**config.mk**
```make
export PLATFORM = ihp-sg13g2
export DESIGN_NAME = move_sequencer
export DESIGN_NICKNAME = d
export VERILOG_FILES = /design/src/rtl/jas_pkg.sv /design/src/rtl/move_fifo.sv /design/src/rtl/move_sequencer.sv
export SDC_FILE = /design/constraint.sdc
export NUM_CORES = 2
export LEC_CHECK = 0
export BUFFER_PORTS_ARGS = -buffer_cell sg13g2_buf_4
export CAP_MARGIN = 0
export CORE_UTILIZATION = 50
export DETAILED_ROUTE_END_ITERATION = 7
export PLACE_DENSITY = 0.71
export SLEW_MARGIN = 40
export SYNTH_ARGS = -nofsm -noshare
export SYNTH_HDL_FRONTEND = slang
export SYNTH_SLANG_ARGS = --single-unit
export TNS_END_PERCENT = 1
```
**constraint.sdc**
```tcl
create_clock -name clk -period 3.9 [get_ports clk]
set_input_delay 0.39 -clock clk [delete_from_list [all_inputs] [get_ports clk]]
set_output_delay 0.39 -clock clk [all_outputs]
set_load 0.005 [all_outputs]
```
**src/rtl/jas_pkg.sv**
```systemverilog
// Shared types and constants for the move sequencer and its move FIFO.
// A move carries an axis-enable mask plus one 5-word profile parameter set per axis.
package jas_pkg;

    localparam int NUM_PARAMS = 5;

    // Word index of each profile parameter within one axis' parameter set
    localparam int P_N     = 0;
    localparam int P_NN    = 1;
    localparam int P_T0    = 2;
    localparam int P_TNA   = 3;
    localparam int P_DELTA = 4;

    localparam int DEF_AXES = 3;
    localparam int DEF_PW   = 32;

    typedef enum logic [1:0] {
        IDLE    = 2'd0,
        LOAD    = 2'd1,
        RUN     = 2'd2,
        RELEASE = 2'd3
    } seq_state_t;

    typedef struct packed {
        logic [DEF_AXES-1:0]                   mask;
        logic [DEF_AXES*NUM_PARAMS*DEF_PW-1:0] params;
    } move_t;

endpackage

```
**src/rtl/move_fifo.sv**
```systemverilog
// Circular move buffer with push/pop/flush and occupancy count.
// The head entry is visible on rd_data so the consumer can capture it on the pop edge.
module move_fifo
    import jas_pkg::*;
#(
    parameter int  DEPTH   = 4,
    parameter type entry_t = move_t
) (
    input  logic                   clk,
    input  logic                   reset,
    input  logic                   push,
    input  logic                   pop,
    input  logic                   flush,
    input  entry_t                 wr_data,
    output entry_t                 rd_data,
    output logic                   full,
    output logic                   empty,
    output logic [$clog2(DEPTH):0] count
);

    localparam int AW = $clog2(DEPTH);
    localparam int CW = AW + 1;

    entry_t          mem_r [DEPTH];
    logic [AW-1:0]   wr_ptr_r;
    logic [AW-1:0]   rd_ptr_r;
    logic [CW-1:0]   count_r;
    logic            push_ok_s;
    logic            pop_ok_s;

    assign full      = (count_r == CW'(DEPTH));
    assign empty     = (count_r == CW'(0));
    assign count     = count_r;
    assign rd_data   = mem_r[rd_ptr_r];
    assign push_ok_s = push && !full;
    assign pop_ok_s  = pop && !empty;

    // Pointer and occupancy bookkeeping; flush drops every stored move
    always_ff @(posedge clk) begin
        if (reset || flush) begin
            wr_ptr_r <= AW'(0);
            rd_ptr_r <= AW'(0);
            count_r  <= CW'(0);
        end else begin
            if (push_ok_s) wr_ptr_r <= wr_ptr_r + AW'(1);
            if (pop_ok_s)  rd_ptr_r <= rd_ptr_r + AW'(1);
            case ({push_ok_s, pop_ok_s})
                2'b10:   count_r <= count_r + CW'(1);
                2'b01:   count_r <= count_r - CW'(1);
                default: count_r <= count_r;
            endcase
        end
    end

    // Entry storage
    always_ff @(posedge clk) begin
        if (push_ok_s) mem_r[wr_ptr_r] <= wr_data;
    end

endmodule

```
**src/rtl/move_sequencer.sv**
```systemverilog
// Per-move scheduler: queues multi-axis moves and hands each to the step-profile
// generators, holding start high until every enabled axis reports finish.
module move_sequencer
    import jas_pkg::*;
#(
    parameter int AXES  = 3,
    parameter int DEPTH = 4,
    parameter int PW    = 32
) (
    input  logic                         clk,
    input  logic                         reset,
    input  logic                         cmd_valid,
    output logic                         cmd_ready,
    input  logic [AXES-1:0]              cmd_mask,
    input  logic [AXES*NUM_PARAMS*PW-1:0] cmd_params,
    input  logic                         estop,
    output logic [AXES*NUM_PARAMS*PW-1:0] gen_params,
    output logic [AXES-1:0]              gen_start,
    input  logic [AXES-1:0]              gen_finish,
    output logic                         busy,
    output logic                         move_done,
    output logic                         aborted,
    output logic [$clog2(DEPTH):0]       queue_level,
    output logic [15:0]                  moves_done
);

    localparam int PARW = AXES*NUM_PARAMS*PW;

    typedef struct packed {
        logic [AXES-1:0] mask;
        logic [PARW-1:0] params;
    } move_entry_t;

    seq_state_t           state_r;
    seq_state_t           state_next_s;
    logic [AXES-1:0]      active_mask_r;
    logic [PARW-1:0]      gen_params_r;
    logic [AXES-1:0]      gen_start_r;
    logic                 move_done_r;
    logic                 aborted_r;
    logic [15:0]          moves_done_r;
    logic                 fifo_full_s;
    logic                 fifo_empty_s;
    logic [$clog2(DEPTH):0] fifo_count_s;
    move_entry_t          wr_entry_s;
    move_entry_t          head_s;
    logic                 push_s;
    logic                 pop_s;
    logic                 launch_s;
    logic                 complete_s;
    logic                 all_done_s;

    // estop closes the input so a command offered in the abort cycle is dropped
    assign cmd_ready   = !fifo_full_s && !estop;
    assign push_s      = cmd_valid && cmd_ready;
    assign wr_entry_s  = {cmd_mask, cmd_params};
    assign all_done_s  = &(gen_finish | ~active_mask_r);

    assign gen_params  = gen_params_r;
    assign gen_start   = gen_start_r;
    assign move_done   = move_done_r;
    assign aborted     = aborted_r;
    assign moves_done  = moves_done_r;
    assign queue_level = fifo_count_s;
    assign busy        = (state_r != IDLE) || !fifo_empty_s;

    move_fifo #(
        .DEPTH   (DEPTH),
        .entry_t (move_entry_t)
    ) u_fifo (
        .clk     (clk),
        .reset   (reset),
        .push    (push_s),
        .pop     (pop_s),
        .flush   (estop),
        .wr_data (wr_entry_s),
        .rd_data (head_s),
        .full    (fifo_full_s),
        .empty   (fifo_empty_s),
        .count   (fifo_count_s)
    );

    // State register
    always_ff @(posedge clk) begin
        if (reset) state_r <= IDLE;
        else       state_r <= state_next_s;
    end

    // Next-state and per-edge control strobes; estop overrides every state
    always_comb begin
        state_next_s = state_r;
        pop_s        = 1'b0;
        launch_s     = 1'b0;
        complete_s   = 1'b0;
        if (estop) begin
            state_next_s = IDLE;
        end else begin
            case (state_r)
                IDLE: begin
                    if (!fifo_empty_s) begin
                        pop_s        = 1'b1;
                        state_next_s = LOAD;
                    end else begin
                        state_next_s = IDLE;
                    end
                end
                LOAD: begin
                    // An empty mask has nothing to wait for and completes immediately
                    if (active_mask_r == {AXES{1'b0}}) begin
                        complete_s   = 1'b1;
                        state_next_s = RELEASE;
                    end else begin
                        launch_s     = 1'b1;
                        state_next_s = RUN;
                    end
                end
                RUN: begin
                    if (all_done_s) begin
                        complete_s   = 1'b1;
                        state_next_s = RELEASE;
                    end else begin
                        state_next_s = RUN;
                    end
                end
                RELEASE: state_next_s = IDLE;
                default: state_next_s = IDLE;
            endcase
        end
    end

    // Registered generator interface, status pulses and completion counter
    always_ff @(posedge clk) begin
        if (reset) begin
            active_mask_r <= {AXES{1'b0}};
            gen_params_r  <= {PARW{1'b0}};
            gen_start_r   <= {AXES{1'b0}};
            move_done_r   <= 1'b0;
            aborted_r     <= 1'b0;
            moves_done_r  <= 16'd0;
        end else begin
            move_done_r <= complete_s;
            aborted_r   <= estop;
            if (pop_s) begin
                gen_params_r  <= head_s.params;
                active_mask_r <= head_s.mask;
            end
            if (estop || complete_s) gen_start_r <= {AXES{1'b0}};
            else if (launch_s)       gen_start_r <= active_mask_r;
            if (complete_s) moves_done_r <= moves_done_r + 16'd1;
        end
    end

endmodule
```
==> run summary <==
Max-fanout violation count - 1
Crit path cell chain - nand2b_2, o21ai_1, or3_1, buf_1, buf_2, buf_2, buf_1, mux2_1
Via Count - 66,400
Status - finished with violations
Vias in the first global route - 73,700
Clock buffer depth - 4
Routed vias/inst - 5.73
GRT Residual Overflow - 0
Wirelength per Cell - 34.7 µm
Mapped Avg Cell Area - 27.0 µm²
Min-delay worst type - primary input to register
Crit path arrival time - 2.70 ns
CP max stage delay - 0.37 ns
Die width - 672 µm
Tap Cells - 0
Antenna violations before repair - 23
Yosys reg bits - 2,445
Top-Level Pins - 996
CTS Sinks - 2,445
Pre-antenna DRT Iters - 6
Largest net degree at the start of global routing - 17
CTS clk-pin slew, worst paths - 0.02 ns
WP data required - 4.24 ns
Largest fanout on the critical path - 8
Core Box Area - 404,000 µm²
Final hold vios - 0
FMAX - 424 MHz
Post-Route WL - 402,000 µm
Die ar. - 451,000 µm²
Final period utilization - 60.4%
CTS Root Cell - buf_16
Seq/Total Area, Yosys - 59.1%
Clock Skews - 0.0160 ns
Pwr per Cell Area - 257 nW/µm²
Cells after Synth - 7,490
First-pass GRT wire length - 592,000 µm
Drc violations - 0
Final Setup Violations - 0
DRT Metal2 WL - 219,000 µm
Worst-Margin Slew - 0.569 ns
RePlAce Congestion - 0.551
# H-tree levels - 6
CTS tree - done
Peak VDD IR - 12.1 mV
Violated checks - fanout limit
Final min period - 2.36 ns
Most used flip-flop cell after synthesis - dfrbpq_1
Slew Viols, Final - 0
Unrepaired setup endpoints after global routing - false
Initial Util - 50.2%
WL Metal4 - 7370 µm
Maxcap violations - 0
Die height - 672 µm
Routed length on Metal3 - 176,000 µm
Fin nets - 12,100
Area of the multi-input gates - 66,300 µm²
CP bufs+invs - 4
Ratio of cells with drive above 1 in the final layout - 12.9%
Slowest CP cell - buf_1
Yosys cell types - 34
Crit path max-delay family - buffers and inverters
Filler cells - 18,000
Rows - 168
Post-DP HPWL - 314,000 µm
Worst setup SP type - register
WHS - 0.237 ns
Setup TNS Final - 0 ns
Worst skew pair latency - 0.46 ns
Register area - 120,000 µm²
CTS Buf Count - 387
Synth Cell Area - 203,000 µm²
ANT nets after route - 0
Port buffer count - 995
Slew headroom - 77.3%
Crit Path Class - register to register
Ys Warns - 1
Total track usage - 11.2%
Post-CTS setup buffer count - 0
Detailed Route Iter0 Violations - 3,073
Synthesis-to-layout area growth - 23.7%
Worst setup EP type - register
Leakage - 11,700 nW
layout make-up:
cell class	count	share of cell area (%)
flip-flops and latches	2445	47.8
multi-input cells	4008	26.5
repair buffers	2284	11.4
inverters	5	0.0109
clock buffers	402	7.27
diodes	10	0.0217
tie cells	2445	7.08
layout by cell type, fill, tap and decap left out, types with 4 or more instances in the layout:
cell           synthesis  final
or4_1                  6      6
buf_8                 71     10
o21ai_1               19     19
nand4_1                4      4
dfrbpq_1            2445   2445
mux4_1               483    483
buf_4                112   1004
antennanp              0     10
buf_16               180    401
nand2_1              979    979
inv_1                  5      5
nor2_1                19     19
mux2_1              1934   1934
or3_1                 11     11
tiehi                  1   2445
xor2_1                 4      4
nand3_1               10     10
a21oi_1              498    498
nand2b_1               5      5
buf_1                593    719
xnor2_1                6      6
buf_2                 75     69
dlygate4sd3_1          0    483
nor2b_1                7      7
cell usage after synthesis, drive strengths merged, types with 5 or more instances:
master	instances	share of area, %
nand2	979	3.5
xnor2	6	0.043
a21oi	500	2.2
or4	6	0.043
nor2	22	0.084
dfrbpq	2445	59
mux4	483	9.1
o21ai	19	0.085
nor2b	8	0.038
nor4	5	0.038
buf	1031	8.1
or3	11	0.069
nand3	10	0.045
inv	5	0.013
mux2	1934	17
nand2b	6	0.030
per-layer routing:
layer	up-vias	part of all wire [%]	GRT usage [%]
Metal5	-	0.023	0
Metal4	14	1.8	0.175
Metal3	787	44	17.8
Metal2	31100	54	27.5
Metal1	34500	-	-
through the flow:
stage | worst slack (ns) | cell area [µm²] | util [%] | total power (W) | std cells
finish | 1.54 | 251000 | 62.1 | 0.0645 | 11600
global route | 1.21 | 251000 | 62.1 | 0.0660 | 11600
CTS | 1.34 | 251000 | 62.1 | 0.0646 | 11600
detailed placement | 1.18 | 225000 | 55.6 | 0.0417 | 10700
global placement | 1.17 | 225000 | 55.6 | 0.0415 | 10700
floorplan | 2.48 | 220000 | - | 0.0406 | 9934
worst paths after layout:
check | startpoint | endpoint | slack (ns) | cells after the start
worst min-delay path | cmd_valid | u_fifo.count[1] | 0.24 | 5
worst max-delay path | u_fifo.count[2] | u_fifo.mem_r[0][35] | 1.54 | 8
worst max register to register | u_fifo.count[2] | u_fifo.mem_r[0][35] | 1.54 | 8
worst min register to register | gen_params[352] | gen_params[352] | 0.30 | 2
worst reg2reg max path, stage delays in order (launching register included):
cell	delay, ns
dfrbpq_1	0.27
nand2b_2	0.17
o21ai_1	0.22
or3_1	0.36
buf_1	0.37
buf_2	0.24
buf_2	0.19
buf_1	0.21
mux2_1	0.20
power breakdown:
group | switching [W] | total, W | internal [W]
sequential | 0.000839 | 0.0379 | 0.0370
combinational | 0.00156 | 0.00399 | 0.00244
clock | 0.00764 | 0.0226 | 0.0150
repair_timing:
action	CTS	global route
resized for setup	0	0
hold buffers	483	0
endpoints found under the setup margin	0	0
hold endpoints to repair	1932	0
registers in the layout, indices dropped and copies added, names as in the netlist:
signal / flops
aborted: 1
u_fifo.wr_ptr_r: 2
u_fifo.rd_ptr_r: 2
moves_done: 16
u_fifo.count: 3
gen_params: 480
gen_start: 3
active_mask_r: 3
state_r: 2
u_fifo.mem_r: 1932
move_done: 1
cell families after synthesis:
logic type      Yosys count  synth area share [%]
flops                  2445                  59.1
simple gates           1062                  3.94
compound gates          519                  2.33
mux                    2417                  26.4
other cells               1               0.00358
buf+inv                1036                  8.13
xor+xnor                 10                0.0716
No activity file was read; power rests on OpenSTA's default activity.
